===== src/rtl/ripple_counter_seq.sv =====
// Sequencer for an external WIDTH-bit ripple counter: clears it, pulses it up to a
// target count, and verifies each step against a shadow count after a settle window.
module ripple_counter_seq #(
    parameter int WIDTH      = 4,
    parameter int RST_CYC    = 2,
    parameter int SETTLE_CYC = 4
) (
    input  logic             clk,
    input  logic             rst,
    input  logic             start,
    input  logic             abort,
    input  logic [WIDTH-1:0] target,
    output logic             busy,
    output logic             done,
    output logic             err,
    output logic [WIDTH-1:0] err_exp,
    output logic [WIDTH-1:0] result,
    output logic             cnt_clk,
    output logic             cnt_rst,
    input  logic [WIDTH-1:0] cnt_q
);

    typedef enum logic [2:0] {
        IDLE, CLEAR, CHECK, PULSE, LOW, SETTLE, DONE, ERR
    } state_t;

    localparam int CMAX = (RST_CYC > SETTLE_CYC) ? RST_CYC : SETTLE_CYC;
    localparam int CW   = $clog2(CMAX + 1);

    state_t           state, state_nxt;
    logic [CW-1:0]    cyc;
    logic [WIDTH-1:0] tgt, shadow;
    logic             state_busy;

    assign state_busy = (state == CLEAR) || (state == CHECK) || (state == PULSE) ||
                        (state == LOW)   || (state == SETTLE);

    always_comb begin
        state_nxt = state;
        case (state)
            IDLE:    if (start && !abort) state_nxt = CLEAR;
            CLEAR:   if (cyc == CW'(RST_CYC - 1)) state_nxt = CHECK;
            CHECK: begin
                if (cnt_q != shadow)    state_nxt = ERR;
                else if (shadow == tgt) state_nxt = DONE;
                else                    state_nxt = PULSE;
            end
            PULSE:   state_nxt = LOW;
            LOW:     state_nxt = SETTLE;
            SETTLE:  if (cyc == CW'(SETTLE_CYC - 1)) state_nxt = CHECK;
            DONE:    state_nxt = IDLE;
            ERR:     state_nxt = IDLE;
            default: state_nxt = IDLE;
        endcase
        // DONE and ERR are not in the busy set, so their one-cycle pulse always completes
        if (abort && state_busy) state_nxt = IDLE;
    end

    // Outputs are registered decodes of the next state, so they line up with state.
    always_ff @(posedge clk) begin
        if (rst) begin
            state   <= IDLE;
            cyc     <= '0;
            tgt     <= '0;
            shadow  <= '0;
            busy    <= 1'b0;
            done    <= 1'b0;
            err     <= 1'b0;
            err_exp <= '0;
            result  <= '0;
            cnt_clk <= 1'b0;
        end else begin
            state   <= state_nxt;
            busy    <= (state_nxt == CLEAR) || (state_nxt == CHECK) || (state_nxt == PULSE) ||
                       (state_nxt == LOW)   || (state_nxt == SETTLE);
            done    <= (state_nxt == DONE);
            cnt_clk <= (state_nxt == PULSE);

            if ((state_nxt == state) && ((state == CLEAR) || (state == SETTLE)))
                cyc <= cyc + 1'b1;
            else
                cyc <= '0;

            if (state == IDLE && state_nxt == CLEAR) begin
                tgt    <= target;
                shadow <= '0;
                err    <= 1'b0;
            end
            if (state == CHECK) result <= cnt_q;
            if (state == PULSE) shadow <= shadow + 1'b1;
            if (state_nxt == ERR) begin
                err     <= 1'b1;
                err_exp <= shadow;
            end
        end
    end

    // Combinational so the counter is held cleared for the whole time rst is high.
    assign cnt_rst = rst || (state == CLEAR);

endmodule


===== config.mk =====
export PLATFORM = ihp-sg13g2
export DESIGN_NAME = ripple_counter_seq
export DESIGN_NICKNAME = d
export VERILOG_FILES = /design/src/rtl/ripple_counter_seq.sv
export SDC_FILE = /design/constraint.sdc
export NUM_CORES = 1
export LEC_CHECK = 0
export BUFFER_PORTS_ARGS = -buffer_cell sg13g2_buf_1
export CAP_MARGIN = 15
export CELL_PAD_IN_SITES_DETAIL_PLACEMENT = 1
export CELL_PAD_IN_SITES_GLOBAL_PLACEMENT = 2
export CORE_MARGIN = 17
export CORE_UTILIZATION = 33
export DETAILED_ROUTE_END_ITERATION = 16
export PLACE_DENSITY = 0.73
export SLEW_MARGIN = 25
export SYNTH_ARGS = -nofsm -noshare
export SYNTH_HDL_FRONTEND = slang
export SYNTH_SLANG_ARGS = --single-unit

===== constraint.sdc =====
create_clock -name clk -period 1.1 [get_ports clk]
set_clock_uncertainty 0.05 [all_clocks]
set_input_delay 0.165 -clock clk [delete_from_list [all_inputs] [get_ports clk]]
set_output_delay 0.165 -clock clk [all_outputs]
set_load 0.03 [all_outputs]

==> Word-level counts from Yosys, hierarchy flattened <==
Cells that the tools add are included.
{ "classes": {"multipliers": 0, "n_addsub": 2, "n_eq_ne": 19, "shift": 0, "order_cmp": 0, "muxes": 11, "div_mod_pow": 0, "n_reduce_logical": 20, "bitwise": 1} }
{ "op_table": {"columns": ["op", "count"], "rows": [
  ["$eq 3x3->1 const B", 8],
  ["$pmux 3 s7", 1],
  ["$mux 3", 6],
  ["$eq 3x2->1 const B", 5],
  ["$logic_or 1x1->1", 10],
  ["$eq 3x1->1 const B", 3],
  ["$mux 4", 2],
  ["$add 4x1->4 const B", 1],
  ["$eq 4x4->1", 1],
  ["$logic_and 1x1->1", 4],
  ["$ne 4x4->1", 1],
  ["$reduce_bool 2->1", 2],
  ["$reduce_or 2->1", 2],
  ["$add 3x1->3 const B", 1],
  ["$eq 3x3->1", 1],
  ["$logic_not 3->1", 1],
  ["$mux 1", 2],
  ["$logic_not 1->1", 1],
  ["$not 1->1", 1]
]} }
{ "word_totals": {"latch_bits": 0, "n_memories": 0, "regBits": 26, "mem_bits_ro": 0, "ram_bits": 0, "input_bits": 12} }

==> Depth between registers and ports, before layout <==
Gate-level depths: netlist of run 1.
{ "logic_depth": {"word_depth": 12, "mapped_depth": 7} }

==> Least setup slack after synthesis of run 1 <==
Ideal clock, no wire load.
{ "synth_timing": {"path_kind": "register to register", "start": "reg shadow[0]", "end": "reg err_exp[1]", "setup_ns": 0.122, "path_stages_with_launch": 7, "t_arrival_ns": 0.977, "slack_ns": -0.048, "path_buffers": 1, "cell_sequence": "dfrbpq_1 buf_8 xnor2_1 nand4_1 nand4_1 nor2b_2 mux2_1"} }
{ "synth_via": {"elab_chain_len": 6, "word_cells_on_any_way": 7, "cone_classes": "3 x eq/ne; 4 x mux"} }
{ "synth_rtl": {"columns": ["item", "line_no", "rtl"], "rows": [
  ["start: declaration", "32", "logic [WIDTH-1:0] tgt, shadow;"],
  ["start signal: assignment", "90", "if (state == PULSE) shadow <= shadow + 1'b1;"],
  ["$eq 4x4->1", "45", "else if (shadow == tgt) state_nxt = DONE;"],
  ["$mux 3", "45", null],
  ["$mux 3 (*)", "44", "if (cnt_q != shadow) state_nxt = ERR;"],
  ["$pmux 3 s7 (*)", "40", "case (state)"],
  ["$mux 3 (*)", "56", "if (abort && state_busy) state_nxt = IDLE;"],
  ["$eq 3x3->1 (*)", "91", "if (state_nxt == ERR) begin"],
  ["end signal: assignment", "93", "err_exp <= shadow;"],
  ["end: declaration", "16", "output logic [WIDTH-1:0] err_exp,"]
]} }
Every way passes the cells marked *; elsewhere a longest branch is shown, timed or not.
A chain may end at the register's enable or synchronous reset.

==> Final worst setup path of run 1 <==
{ "layout_timing": {"start": "reg shadow[3]", "end": "reg err_exp[0]"} }
The elaborated chain is that of the path after synthesis.

==> results_tabular.tex, run 1 <==
\begin{tabular}{lr}
\hline
Metric & Value \\
\hline
\multicolumn{2}{l}{\textbf{Detailed routing}} \\
\quad Total Routed Length & 5.15 mm \\
\quad \# DRC & 0 \\
\quad Number of antenna-violating nets in the routed design & 0 \\
\quad Per-cell routed wire length & 21.3 microns \\
\quad Drt first pass iters & 4 \\
\quad Detailed-route via count & 1253 \\
\quad Via density per instance & 5.18 \\
\quad Count of routing violations after the opening detailed-route iteration & 26 \\
\multicolumn{2}{l}{\textbf{Finish}} \\
\quad \# diodes & 0 \\
\quad Layout area overhead & 29.8\% \\
\quad \# nets final & 253 \\
\quad Fraction of final layout cells sized beyond drive strength 1 & 13.2\% \\
\quad Count of fill cells added during filler insertion & 539 \\
\quad Final Core Density & 45.5\% \\
\multicolumn{2}{l}{\textbf{Die}} \\
\quad Horizontal die dimension & 122 microns \\
\quad Well-Tap Cells & 0 \\
\quad Die footprint & 0.0148 sq mm \\
\quad Die Height & 122 microns \\
\quad IO Pins & 25 \\
\quad Std cell rows & 22 \\
\quad CORE AREA & 0.00722 sq mm \\
\quad Starting utilization of the core area & 35.0\% \\
\multicolumn{2}{l}{\textbf{Setup path}} \\
\quad CP startpoint kind & flop \\
\quad Arrival time at the worst endpoint & 1.20 ns \\
\quad Worst path depth & 6 \\
\quad Crit Path Category & reg2reg \\
\quad Critical path peak fanout & 4 \\
\quad Cell chain of the critical path & xnor2\_1 -> nand4\_1 -> buf\_2 -> nand4\_1 -> nor2b\_2 -> mux2\_1 \\
\quad Delay of the slowest cell on the worst path & 0.22 ns \\
\quad End point of the critical path & err\_exp[0]\$\_SDFFE\_PP0P\_ \\
\quad FF-to-FF setup slack & -0.07 ns \\
\quad Launch point of the worst reg-to-reg path & shadow[3]\$\_SDFFE\_PP0P\_ \\
\quad Critical Path Slowest Stage Cell & sg13g2\_dfrbpq\_2 \\
\quad R2R cell count & 6 \\
\quad Launching instance or port of the critical path & shadow[3]\$\_SDFFE\_PP0P\_ \\
\quad Required time reported for the critical path endpoint & 1.13 ns \\
\quad WP buf/inv & 1 \\
\quad Terminus of the critical flop-to-flop path & err\_exp[0]\$\_SDFFE\_PP0P\_ \\
\quad Gate family responsible for the most delay along the worst path & simple AND/OR/NAND/NOR gates \\
\quad Type of element capturing the critical path & flop \\
\quad Cell repeated most along the worst path & sg13g2\_nand4\_1 \\
\multicolumn{2}{l}{\textbf{Worst hold path}} \\
\quad Worst hold path type & in2reg \\
\quad Min-Delay Startpoint & cnt\_q[0] \\
\multicolumn{2}{l}{\textbf{Power and ir drop}} \\
\quad Switching share of power & 16.7\% \\
\quad Net switching power & 0.313 mW \\
\quad Part of the total power dissipated in the clock network & 21.2\% \\
\quad Flop pwr share & 69.9\% \\
\quad Gate power share & 8.9\% \\
\quad Power per cell area & 571 mW/mm\^{}2 \\
\quad Int Power & 1.56 mW \\
\quad Maximum vdd drop & 2.86 mV \\
\quad Static leakage power & 233 nW \\
\multicolumn{2}{l}{\textbf{Clock tree}} \\
\quad Reg clk slew, reported paths & 0.05 ns \\
\quad Number of CTS-inserted buffers & 5 \\
\quad Count of hold-fix buffers inserted at cts & 0 \\
\quad TritonCTS clock tree & done \\
\quad TritonCTS sink count & 26 \\
\quad Bufs on Longest Clock Path & 2 \\
\quad Clock root buffer master & sg13g2\_buf\_4 \\
\quad Total number of H-tree levels & 2 \\
\quad Clock insertion delay at the later pin of the skew report & 0.20 ns \\
\multicolumn{2}{l}{\textbf{GRT}} \\
\quad Most utilized layer in the global route result & Metal2 \\
\quad Maximum number of pins on one net before global-route repair & 9 \\
\quad Metal4 layer usage reported by global route & 0\% \\
\quad Global-route wire length before repair & 8.11 mm \\
\quad Number of global-route vias before repair & 1298 \\
\quad Overall routing resource usage & 4.99\% \\
\quad Metal2 routing resource usage after global routing & 12.5\% \\
\quad Initial antenna violation count & 0 \\
\quad Total overflow reported by the global router & 0 \\
\quad Metal3 capacity usage during global routing & 7.93\% \\
\multicolumn{2}{l}{\textbf{Synth}} \\
\quad Distinct cell type count of the synthesized netlist & 26 \\
\quad Cell Area, Synth & 0.00253 sq mm \\
\quad Mapped Avg Cell Area & 16.9 sq um \\
\quad Primary FF master, synth & sg13g2\_dfrbpq\_1 \\
\quad Gate Count Post-Synth & 150 \\
\quad Flip-flop and latch count after synthesis & 26 \\
\quad Yosys warning count & 1 \\
\quad Sequential area share after synthesis & 50.3\% \\
\multicolumn{2}{l}{\textbf{Timing}} \\
\quad Final worst path period need & 1.17 ns \\
\quad Hold Violations, Final & 0 \\
\quad Setup violators final & 6 \\
\quad Number of max-slew violations in the final report & 0 \\
\quad Post-route setup slack & -0.0732 ns \\
\quad Setup total negative slack & -0.345 ns \\
\quad Worst-margin pin slew & 0.165 ns \\
\quad Peak Freq & 0.852 GHz \\
\quad Number of max-fanout violations in the final report & 0 \\
\quad Setup repair after global routing missed its margin & yes \\
\quad Final worst path period share & 107\% \\
\quad Headroom to the max-slew limit & 93.4\% \\
\multicolumn{2}{l}{\textbf{Placed design}} \\
\quad Buffers added on ports & 24 \\
\quad Half-perimeter wire length after detailed placement & 4.24 mm \\
\quad Routability congestion estimate from global placement & 0.487 \\
\quad Setup slack at placement & -0.0822 ns \\
\multicolumn{2}{l}{\textbf{Run}} \\
\quad Max\_cap viols & 0 \\
\multicolumn{2}{l}{\textbf{Outcome}} \\
\quad Outcome & finished, violations left \\
\quad Violated checks & setup timing \\
\hline
\end{tabular}
==> registers in the layout, indices dropped and copies added, names as in the netlist <==
| register | flops |
|---|---|
| busy | 1 |
| done | 1 |
| cyc | 3 |
| err_exp | 4 |
| err | 1 |
| cnt_clk | 1 |
| state | 3 |
| shadow | 4 |
| tgt | 4 |
| result | 4 |
==> final cells by class <==
type                       count  area, sq um  share of cell area, %
clock buffer                   6         79.8                   2.43
clock inverter                 2         10.9                  0.331
inverter                       2         10.9                  0.331
multi-input combinational    115         1220                   37.0
sequential                    26         1290                   39.2
tie                           26          189                   5.74
timing repair buffer          65          492                   15.0
==> cells by family after synthesis <==
family          synth area share (%)
compound gates                  7.74
xor+xnor                        5.16
buf+inv                         3.15
flops                           50.3
mux                             7.89
other cells                    0.287
simple gates                    25.4
==> worst min-delay path, delay by kind of cell <==
family,cells,cell delay (ns)
compound gates,1,0.05
buf+inv,1,0.08
simple gates,1,0.05
==> synth_stat cells, types with 2 or more instances <==
master | instances | share of area [%]
sg13g2_dfrbpq_1 | 26 | 50
sg13g2_nand2_1 | 16 | 4.6
sg13g2_nor2_1 | 15 | 4.3
sg13g2_a21oi_1 | 11 | 3.9
sg13g2_mux2_1 | 11 | 7.9
sg13g2_nor2b_1 | 11 | 3.9
sg13g2_o21ai_1 | 9 | 3.2
sg13g2_and2_1 | 8 | 2.9
sg13g2_xnor2_1 | 8 | 4.6
sg13g2_nor3_1 | 7 | 2.5
sg13g2_nand2b_1 | 6 | 2.2
sg13g2_buf_1 | 3 | 0.86
sg13g2_nand4_1 | 3 | 1.3
sg13g2_and3_1 | 2 | 1.0
sg13g2_inv_1 | 2 | 0.43
sg13g2_nand3b_1 | 2 | 1.0
==> worst min-delay path by stage <==
stage,cells past startpoint,endpoint,slack (ns)
4_1_cts,3,result[0]$_SDFFE_PP0P_,0.13
2_1_floorplan,2,result[0]$_SDFFE_PP0P_,0.22
3_3_place_gp,2,result[0]$_SDFFE_PP0P_,0.24
6_report,3,result[0]$_SDFFE_PP0P_,0.13
5_1_grt,3,result[0]$_SDFFE_PP0P_,0.15
3_5_place_dp,2,result[2]$_SDFFE_PP0P_,0.24
==> stage by stage <==
stage	total power, mW	area, sq um	instances	hold WS [ns]
2_1_floorplan	1.42	2720	175	0.221
3_3_place_gp	1.48	3110	230	0.237
3_5_place_dp	1.48	3110	230	0.242
4_1_cts	1.89	3220	238	0.129
5_1_grt	1.95	3290	242	0.145
6_report	1.87	3290	242	0.133
==> timing repair <==
| item | CTS | global route |
|---|---|---|
| setup endpoints to repair | 11 | 16 |
| pin swaps | 8 | 8 |
| setup buffers | 1 | 5 |
| gates resized for setup | 8 | 10 |
==> metal layers <==
layer	vias to the layer above	routed length, microns	share of wire (%)
Metal1	683	-	-
Metal4	0	60	1.2
Metal3	18	2340	45
Metal2	552	2750	53
Metal5	-	0	0
==> layout by cell type (no fill, tap or decap), types with 4 or more instances in the layout <==
master	instances
sg13g2_buf_4	6
sg13g2_nor3_1	4
sg13g2_o21ai_1	9
sg13g2_a21oi_1	10
sg13g2_nor2_1	12
sg13g2_nor2b_1	11
sg13g2_nand2b_1	5
sg13g2_dfrbpq_1	18
sg13g2_and2_1	7
sg13g2_dfrbpq_2	8
sg13g2_mux2_1	11
sg13g2_inv_1	4
sg13g2_xnor2_1	8
sg13g2_buf_2	7
sg13g2_tiehi	26
sg13g2_buf_1	58
sg13g2_nand2_1	16
==> power by group through the flow <==
stage	combinational [mW]	clock (mW)	sequential [mW]
after CTS	0.161	0.422	1.31
after floorplan	0.0855	0	1.33
after detailed placement	0.156	0	1.33
after global placement	0.152	0	1.33
after global routing	0.188	0.451	1.31
final	0.167	0.397	1.31
Power figures use the tool's default switching activity.
==> run 2, diff against run 1 <==
- SKIP_LAST_GASP: not set -> 1
==> run 2 against run 1 <==
The flow still finishes with violations (setup timing). Cell count shrank 0.41%. Sequential power hardly changed. Clock power about the same. Via count decreased by 0.64%. Die area unchanged. Register-to-register slack barely moved. Hold slack is essentially flat. Critical endpoint unchanged. Largest cell class unchanged.
==> results_tabular.tex, run 2 (synthesized netlist as in run 1, its figures left out) <==
\begin{tabular}{lr}
\hline
Metric & Value \\
\hline
\multicolumn{2}{l}{\textbf{Setup path}} \\
\quad Terminus of the critical flop-to-flop path & err\_exp[0]\$\_SDFFE\_PP0P\_ \\
\quad CP startpoint kind & flop \\
\quad Critical Path Slowest Stage Cell & sg13g2\_dfrbpq\_2 \\
\quad Type of element capturing the critical path & flop \\
\quad Launch point of the worst reg-to-reg path & shadow[3]\$\_SDFFE\_PP0P\_ \\
\quad R2R cell count & 6 (unchanged) \\
\quad Required time reported for the critical path endpoint & 1.13 ns (about the same) \\
\quad Delay of the slowest cell on the worst path & 0.22 ns (about the same) \\
\quad FF-to-FF setup slack & -0.07 ns (about the same) \\
\quad Cell chain of the critical path & xnor2\_1 -> nand4\_1 -> buf\_2 -> nand4\_1 -> nor2b\_2 -> mux2\_1 \\
\quad Critical path peak fanout & 4 (unchanged) \\
\quad Worst path depth & 6 (unchanged) \\
\quad WP buf/inv & 1 (unchanged) \\
\quad Arrival time at the worst endpoint & 1.20 ns (about the same) \\
\quad Gate family responsible for the most delay along the worst path & simple AND/OR/NAND/NOR gates \\
\quad Cell repeated most along the worst path & sg13g2\_nand4\_1 \\
\quad Crit Path Category & reg2reg \\
\multicolumn{2}{l}{\textbf{Detailed routing}} \\
\quad Drt first pass iters & 4 (unchanged) \\
\quad Length of routed wiring on Metal2 & 2.76 mm (+0.44\%) \\
\quad Via density per instance & 5.17 (-0.23\%) \\
\quad \# DRC & 0 (unchanged) \\
\quad Wire length on Metal4 & 50 microns (-17\%) \\
\quad Per-cell routed wire length & 21.3 microns (+0.20\%) \\
\quad Detailed-route via count & 1245 (-0.64\%) \\
\quad Count of routing violations after the opening detailed-route iteration & 33 (+27\%) \\
\quad Total Routed Length & 5.14 mm (-0.21\%) \\
\quad Number of antenna-violating nets in the routed design & 0 (unchanged) \\
\quad Total length of routed Metal3 wires & 2.32 mm (-0.60\%) \\
\multicolumn{2}{l}{\textbf{Timing}} \\
\quad Number of max-slew violations in the final report & 0 (unchanged) \\
\quad Hold Violations, Final & 0 (unchanged) \\
\quad Number of max-fanout violations in the final report & 0 (unchanged) \\
\quad Final worst path period need & 1.17 ns (-0.0000464 ns) \\
\quad Post-route setup slack & -0.0732 ns (+0.0000464 ns) \\
\quad Setup total negative slack & -0.365 ns (-0.0197 ns) \\
\quad Headroom to the max-slew limit & 93.4\% (unchanged) \\
\quad Setup repair after global routing missed its margin & yes \\
\quad Worst-margin pin slew & 0.165 ns (unchanged) \\
\quad Final worst path period share & 107\% (about the same) \\
\quad Peak Freq & 0.852 GHz (about the same) \\
\quad Setup violators final & 6 (unchanged) \\
\multicolumn{2}{l}{\textbf{Clock tree}} \\
\quad TritonCTS sink count & 26 (unchanged) \\
\quad Count of hold-fix buffers inserted at cts & 0 (unchanged) \\
\quad Reg clk slew, reported paths & 0.05 ns (about the same) \\
\quad Clock insertion delay at the later pin of the skew report & 0.20 ns (about the same) \\
\quad Clock root buffer master & sg13g2\_buf\_4 \\
\quad TritonCTS clock tree & done \\
\quad Total number of H-tree levels & 2 (unchanged) \\
\quad Number of CTS-inserted buffers & 5 (unchanged) \\
\quad Bufs on Longest Clock Path & 2 (unchanged) \\
\multicolumn{2}{l}{\textbf{Placed design}} \\
\quad Routability congestion estimate from global placement & 0.487 (unchanged) \\
\quad Buffers added on ports & 24 (unchanged) \\
\quad Standard cell area after detailed placement & 0.00311 sq mm (unchanged) \\
\quad Setup slack at placement & -0.0822 ns (unchanged) \\
\quad Half-perimeter wire length after detailed placement & 4.24 mm (unchanged) \\
\quad Placed cell count & 230 (unchanged) \\
\multicolumn{2}{l}{\textbf{GRT}} \\
\quad Global-route wire length before repair & 8.11 mm (unchanged) \\
\quad Overall routing resource usage & 4.99\% (unchanged) \\
\quad Number of global-route vias before repair & 1298 (unchanged) \\
\quad Maximum number of pins on one net before global-route repair & 9 (unchanged) \\
\quad Initial antenna violation count & 0 (unchanged) \\
\quad Total overflow reported by the global router & 0 (unchanged) \\
\multicolumn{2}{l}{\textbf{Finish}} \\
\quad \# nets final & 252 (-0.40\%) \\
\quad Layout area overhead & 30.1\% \\
\quad Count of fill cells added during filler insertion & 537 (-0.37\%) \\
\quad Footprint of the multi-input gates & 0.00122 sq mm (unchanged) \\
\quad Leading cell types in the layout, fill and taps excluded & sg13g2\_buf\_1, sg13g2\_tiehi, sg13g2\_dfrbpq\_1 \\
\quad Fraction of final layout cells sized beyond drive strength 1 & 13.3\% (+0.055 points) \\
\quad Final std cells w/o fill & 241 (-0.41\%) \\
\quad Combined flip-flop and latch cell area & 0.00129 sq mm (unchanged) \\
\quad Fin area & 0.00329 sq mm (+0.22\%) \\
\quad Most frequent standard cell in the layout excluding fill and tap cells & sg13g2\_buf\_1 \\
\quad \# diodes & 0 (unchanged) \\
\multicolumn{2}{l}{\textbf{Worst hold path}} \\
\quad Hold Crit Endpoint & result[0]\$\_SDFFE\_PP0P\_ \\
\quad Worst hold path type & in2reg \\
\quad Hold-critical path depth & 3 (unchanged) \\
\quad Min-Delay Startpoint & cnt\_q[0] \\
\multicolumn{2}{l}{\textbf{Die}} \\
\quad Horizontal die dimension & 122 microns (unchanged) \\
\quad Die footprint & 0.0148 sq mm (unchanged) \\
\quad Starting utilization of the core area & 35.0\% (unchanged) \\
\quad Die Height & 122 microns (unchanged) \\
\quad Well-Tap Cells & 0 (unchanged) \\
\quad IO Pins & 25 (unchanged) \\
\quad Std cell rows & 22 (unchanged) \\
\quad CORE AREA & 0.00722 sq mm (unchanged) \\
\multicolumn{2}{l}{\textbf{Run}} \\
\quad Max\_cap viols & 0 (unchanged) \\
\multicolumn{2}{l}{\textbf{Power and ir drop}} \\
\quad Maximum vdd drop & 2.86 mV (about the same) \\
\quad Total power & 1.88 mW (about the same) \\
\quad Power per cell area & 570 mW/mm\^{}2 (-0.17\%) \\
\quad Static leakage power & 233 nW (about the same) \\
\multicolumn{2}{l}{\textbf{Outcome}} \\
\quad Violated checks & setup timing \\
\quad Outcome & finished, violations left \\
\hline
\end{tabular}
## run 2: cell types whose count changed in the layout (fill, tap and decap cells not counted), sizes merged
| cell | delta |
|---|---|
| buf | -1 |
## run 2: cell type report
| type | count | share of cell area [%] |
|---|---|---|
| clock buffer | 6 | 2.42 |
| clock inverter | 2 | 0.331 |
| inverter | 2 | 0.331 |
| multi-input combinational | 115 | 36.9 |
| sequential | 26 | 39.1 |
| tie | 26 | 5.73 |
| timing repair buffer | 64 | 15.2 |
## run 2: timing repair
action                     CTS  global route
setup endpoints to repair   11            16
pin swaps                    8             9
gates cloned                 0             0
gates resized for setup      7            12
setup buffers                1             4
## run 2: how the worst max path moves through the flow
stage | start | endpoint | slack [ns]
2_1_floorplan | shadow[0]$_SDFFE_PP0P_ | err_exp[1]$_SDFFE_PP0P_ | -0.02
3_3_place_gp | shadow[0]$_SDFFE_PP0P_ | err_exp[1]$_SDFFE_PP0P_ | -0.04
3_5_place_dp | shadow[0]$_SDFFE_PP0P_ | err_exp[0]$_SDFFE_PP0P_ | -0.08
4_1_cts | state[1]$_SDFF_PP0_ | cnt_rst | -0.08
5_1_grt | shadow[3]$_SDFFE_PP0P_ | err_exp[0]$_SDFFE_PP0P_ | -0.18
6_report | shadow[3]$_SDFFE_PP0P_ | err_exp[0]$_SDFFE_PP0P_ | -0.07
## run 2: per-layer routing
| layer | part of all wire [%] | GRT usage, % |
|---|---|---|
| Metal2 | 54 | 12.5 |
| Metal3 | 45 | 7.93 |
| Metal4 | 0.97 | 0 |
| Metal5 | 0 | 0 |
## run 2: through the flow
stage | utilization (%) | hold slack [ns]
5_1_grt | 45.6 | 0.145
3_5_place_dp | 43.0 | 0.242
3_3_place_gp | 43.0 | 0.237
2_1_floorplan | - | 0.221
6_report | 45.6 | 0.133
4_1_cts | 44.5 | 0.129
## run 2: worst min-delay path: stages
cell,delay (ns)
sg13g2_buf_1,0.08
sg13g2_nand2_1,0.05
sg13g2_a21oi_1,0.05
## run 2: power by group
part	switching (mW)	internal [mW]	total, mW
combinational	0.0929	0.0750	0.168
sequential	0.00776	1.30	1.31
clock	0.213	0.184	0.397
==> run 3, diff against run 2 <==
- CORE_ASPECT_RATIO: not set -> 1.1
- CORE_MARGIN: 17 -> 18
==> run 3 against run 2 <==
The flow still finishes with violations (setup timing). Combinational power barely moved. Largest power group unchanged. First-iteration DRC count rose by 18%. Critical path type unchanged. Sequential share of layout area fell by 0.31 points. Worst setup slack improved by 0.0010 ns. Power barely moved. Count of clock-buffer cells in the layout did not move. Maximum frequency barely moved.
==> results_tabular.tex, run 3 (synthesized netlist as in run 1, its figures left out) <==
\begin{tabular}{lr}
\hline
Metric & Value \\
\hline
\multicolumn{2}{l}{\textbf{Setup path}} \\
\quad Launching instance or port of the critical path & shadow[2]\$\_SDFFE\_PP0P\_ \\
\quad Launch point of the worst reg-to-reg path & shadow[2]\$\_SDFFE\_PP0P\_ \\
\quad End point of the critical path & busy\$\_SDFF\_PP0\_ \\
\quad Terminus of the critical flop-to-flop path & busy\$\_SDFF\_PP0\_ \\
\quad R2R cell count & 6 (unchanged) \\
\quad Type of element capturing the critical path & flop \\
\quad Crit Path Category & reg2reg \\
\quad Required time reported for the critical path endpoint & 1.12 ns (about the same) \\
\quad Critical path peak fanout & 3 (-1) \\
\quad FF-to-FF setup slack & -0.07 ns (about the same) \\
\quad Arrival time at the worst endpoint & 1.19 ns (about the same) \\
\quad CP startpoint kind & flop \\
\multicolumn{2}{l}{\textbf{Clock tree}} \\
\quad TritonCTS sink count & 26 (unchanged) \\
\quad Count of hold-fix buffers inserted at cts & 0 (unchanged) \\
\quad Clock insertion delay at the later pin of the skew report & 0.20 ns (about the same) \\
\quad Bufs on Longest Clock Path & 2 (unchanged) \\
\quad Clock root buffer master & sg13g2\_buf\_4 \\
\quad TritonCTS clock tree & done \\
\quad Reg clk slew, reported paths & 0.05 ns (about the same) \\
\quad Number of CTS-inserted buffers & 5 (unchanged) \\
\quad Total number of H-tree levels & 2 (unchanged) \\
\multicolumn{2}{l}{\textbf{GRT}} \\
\quad Overall routing resource usage & 4.90\% (-0.082 points) \\
\quad Total overflow reported by the global router & 0 (unchanged) \\
\quad Number of global-route vias before repair & 1322 (+1.8\%) \\
\quad Global-route wire length before repair & 8.26 mm (+1.8\%) \\
\quad Maximum number of pins on one net before global-route repair & 9 (unchanged) \\
\quad Initial antenna violation count & 0 (unchanged) \\
\multicolumn{2}{l}{\textbf{Detailed routing}} \\
\quad Total Routed Length & 5.23 mm (+1.8\%) \\
\quad Count of routing violations after the opening detailed-route iteration & 39 (+18\%) \\
\quad Drt first pass iters & 4 (unchanged) \\
\quad \# DRC & 0 (unchanged) \\
\quad Number of antenna-violating nets in the routed design & 0 (unchanged) \\
\quad Via density per instance & 5.19 (+0.44\%) \\
\quad Detailed-route via count & 1266 (+1.7\%) \\
\quad Per-cell routed wire length & 21.4 microns (+0.54\%) \\
\multicolumn{2}{l}{\textbf{Finish}} \\
\quad \# nets final & 255 (+1.2\%) \\
\quad Leading cell types in the layout, fill and taps excluded & sg13g2\_buf\_1, sg13g2\_tiehi, sg13g2\_dfrbpq\_1 \\
\quad Layout area overhead & 30.6\% \\
\quad Most frequent standard cell in the layout excluding fill and tap cells & sg13g2\_buf\_1 \\
\quad Fraction of final layout cells sized beyond drive strength 1 & 9.84\% (-3.4 points) \\
\quad Final std cells w/o fill & 244 (+1.2\%) \\
\quad \# diodes & 0 (unchanged) \\
\multicolumn{2}{l}{\textbf{Die}} \\
\quad Die Height & 128 microns (+5.2\%) \\
\quad Starting utilization of the core area & 33.6\% (-1.4 points) \\
\quad Std cell rows & 24 (+9.1\%) \\
\quad CORE AREA & 0.00753 sq mm (+4.3\%) \\
\quad Horizontal die dimension & 120 microns (-1.7\%) \\
\quad Well-Tap Cells & 0 (unchanged) \\
\quad Die footprint & 0.0153 sq mm (+3.4\%) \\
\quad IO Pins & 25 (unchanged) \\
\multicolumn{2}{l}{\textbf{Placed design}} \\
\quad Routability congestion estimate from global placement & 0.452 (-7.2\%) \\
\quad Placed cell count & 231 (+0.43\%) \\
\quad Half-perimeter wire length after detailed placement & 4.17 mm (-1.7\%) \\
\quad Buffers added on ports & 24 (unchanged) \\
\multicolumn{2}{l}{\textbf{Timing}} \\
\quad Number of max-slew violations in the final report & 0 (unchanged) \\
\quad Setup repair after global routing missed its margin & yes \\
\quad Worst-margin pin slew & 0.173 ns (+0.00776 ns) \\
\quad Hold Violations, Final & 0 (unchanged) \\
\quad Number of max-fanout violations in the final report & 0 (unchanged) \\
\quad Setup violators final & 13 (+7) \\
\quad Final worst path period share & 107\% (about the same) \\
\quad Worst hold-check slack & 0.170 ns (+0.0366 ns) \\
\quad Headroom to the max-slew limit & 93.1\% (-0.31 points) \\
\quad Final worst path period need & 1.17 ns (-0.00102 ns) \\
\quad Post-route setup slack & -0.0721 ns (+0.00102 ns) \\
\quad Peak Freq & 0.853 GHz (about the same) \\
\multicolumn{2}{l}{\textbf{Power and ir drop}} \\
\quad Power per cell area & 568 mW/mm\^{}2 (-0.36\%) \\
\quad Maximum vdd drop & 6.63 mV (+130\%) \\
\quad Static leakage power & 253 nW (+8.7\%) \\
\multicolumn{2}{l}{\textbf{Worst hold path}} \\
\quad Worst hold path type & in2reg \\
\multicolumn{2}{l}{\textbf{Outcome}} \\
\quad Violated checks & setup timing \\
\quad Outcome & finished, violations left \\
\multicolumn{2}{l}{\textbf{Run}} \\
\quad Max\_cap viols & 0 (unchanged) \\
\hline
\end{tabular}
-- run 3: cell count changes in the layout (fill, tap and decap cells not counted) --
cell,delta
sg13g2_and2_1,+1
sg13g2_and2_2,-1
sg13g2_buf_1,+4
sg13g2_buf_2,-3
sg13g2_buf_4,+2
sg13g2_dfrbpq_1,+3
sg13g2_dfrbpq_2,-3
sg13g2_nor2_1,+3
sg13g2_nor2_2,-3
-- run 3: worst min-delay path by stage --
| stage | startpoint | to | slack (ns) | depth (start not counted) |
|---|---|---|---|---|
| after floorplan | cnt_q[0] | result[0]$_SDFFE_PP0P_ | 0.22 | 2 |
| after global placement | result[3]$_SDFFE_PP0P_ | result[3]$_SDFFE_PP0P_ | 0.24 | 2 |
| after detailed placement | result[1]$_SDFFE_PP0P_ | result[1]$_SDFFE_PP0P_ | 0.25 | 2 |
| after CTS | target[2] | tgt[2]$_SDFFE_PP0P_ | 0.17 | 3 |
| after global routing | target[2] | tgt[2]$_SDFFE_PP0P_ | 0.16 | 3 |
| final | target[2] | tgt[2]$_SDFFE_PP0P_ | 0.17 | 3 |
-- run 3: what timing repair did --
item	CTS	global route
setup endpoints to repair	9	20
gates resized for setup	7	4
hold endpoints to repair	0	0
setup buffers	2	3
pin swaps	7	5
-- run 3: area by class of cell --
type                            instances  area [sq um]
Clock inverter                          2          10.9
Clock buffer                            6          79.8
Fill cell                             550          4230
Multi-Input combinational cell        115          1200
Sequential cell                        26          1280
Inverter                                2          10.9
Timing Repair Buffer                   67           530
Tie cell                               26           189
-- run 3: critical path, stage by stage (launching register included) --
cell and delay, ns:
sg13g2_dfrbpq_2 0.21, sg13g2_buf_8 0.08, sg13g2_xnor2_1 0.09, sg13g2_nand4_1 0.17, sg13g2_o21ai_1 0.17, sg13g2_and3_2 0.20
sg13g2_a221oi_1 0.07
-- run 3: layer usage --
metal / routed length (microns) / share of wire (%) / up-vias / GRT usage (%)
Metal2: 3130 / 60 / 564 / 13.7
Metal3: 2010 / 38 / 17 / 6.84
Metal5: 0 / 0 / - / 0
Metal4: 93 / 1.8 / 0 / 0.0317
Metal1: - / - / 685 / -
-- run 3: where the power goes --
part	switching (mW)	internal, mW
Combinational	0.0924	0.0736
Sequential	0.00930	1.30
Clock	0.216	0.184
Total	0.318	1.56
-- run 3: through the flow --
step | utilization, % | power, mW | cell area, sq um | setup TNS, ns | setup WS [ns]
final | 43.9 | 1.88 | 3310 | -0.450 | -0.0721
after global routing | 43.9 | 1.94 | 3310 | -1.68 | -0.154
after CTS | 43.4 | 1.88 | 3270 | -0.299 | -0.0511
after detailed placement | 41.6 | 1.48 | 3140 | -0.330 | -0.0600
after global placement | 41.6 | 1.48 | 3140 | -0.238 | -0.0454
after floorplan | - | 1.42 | 2720 | -0.0628 | -0.0158
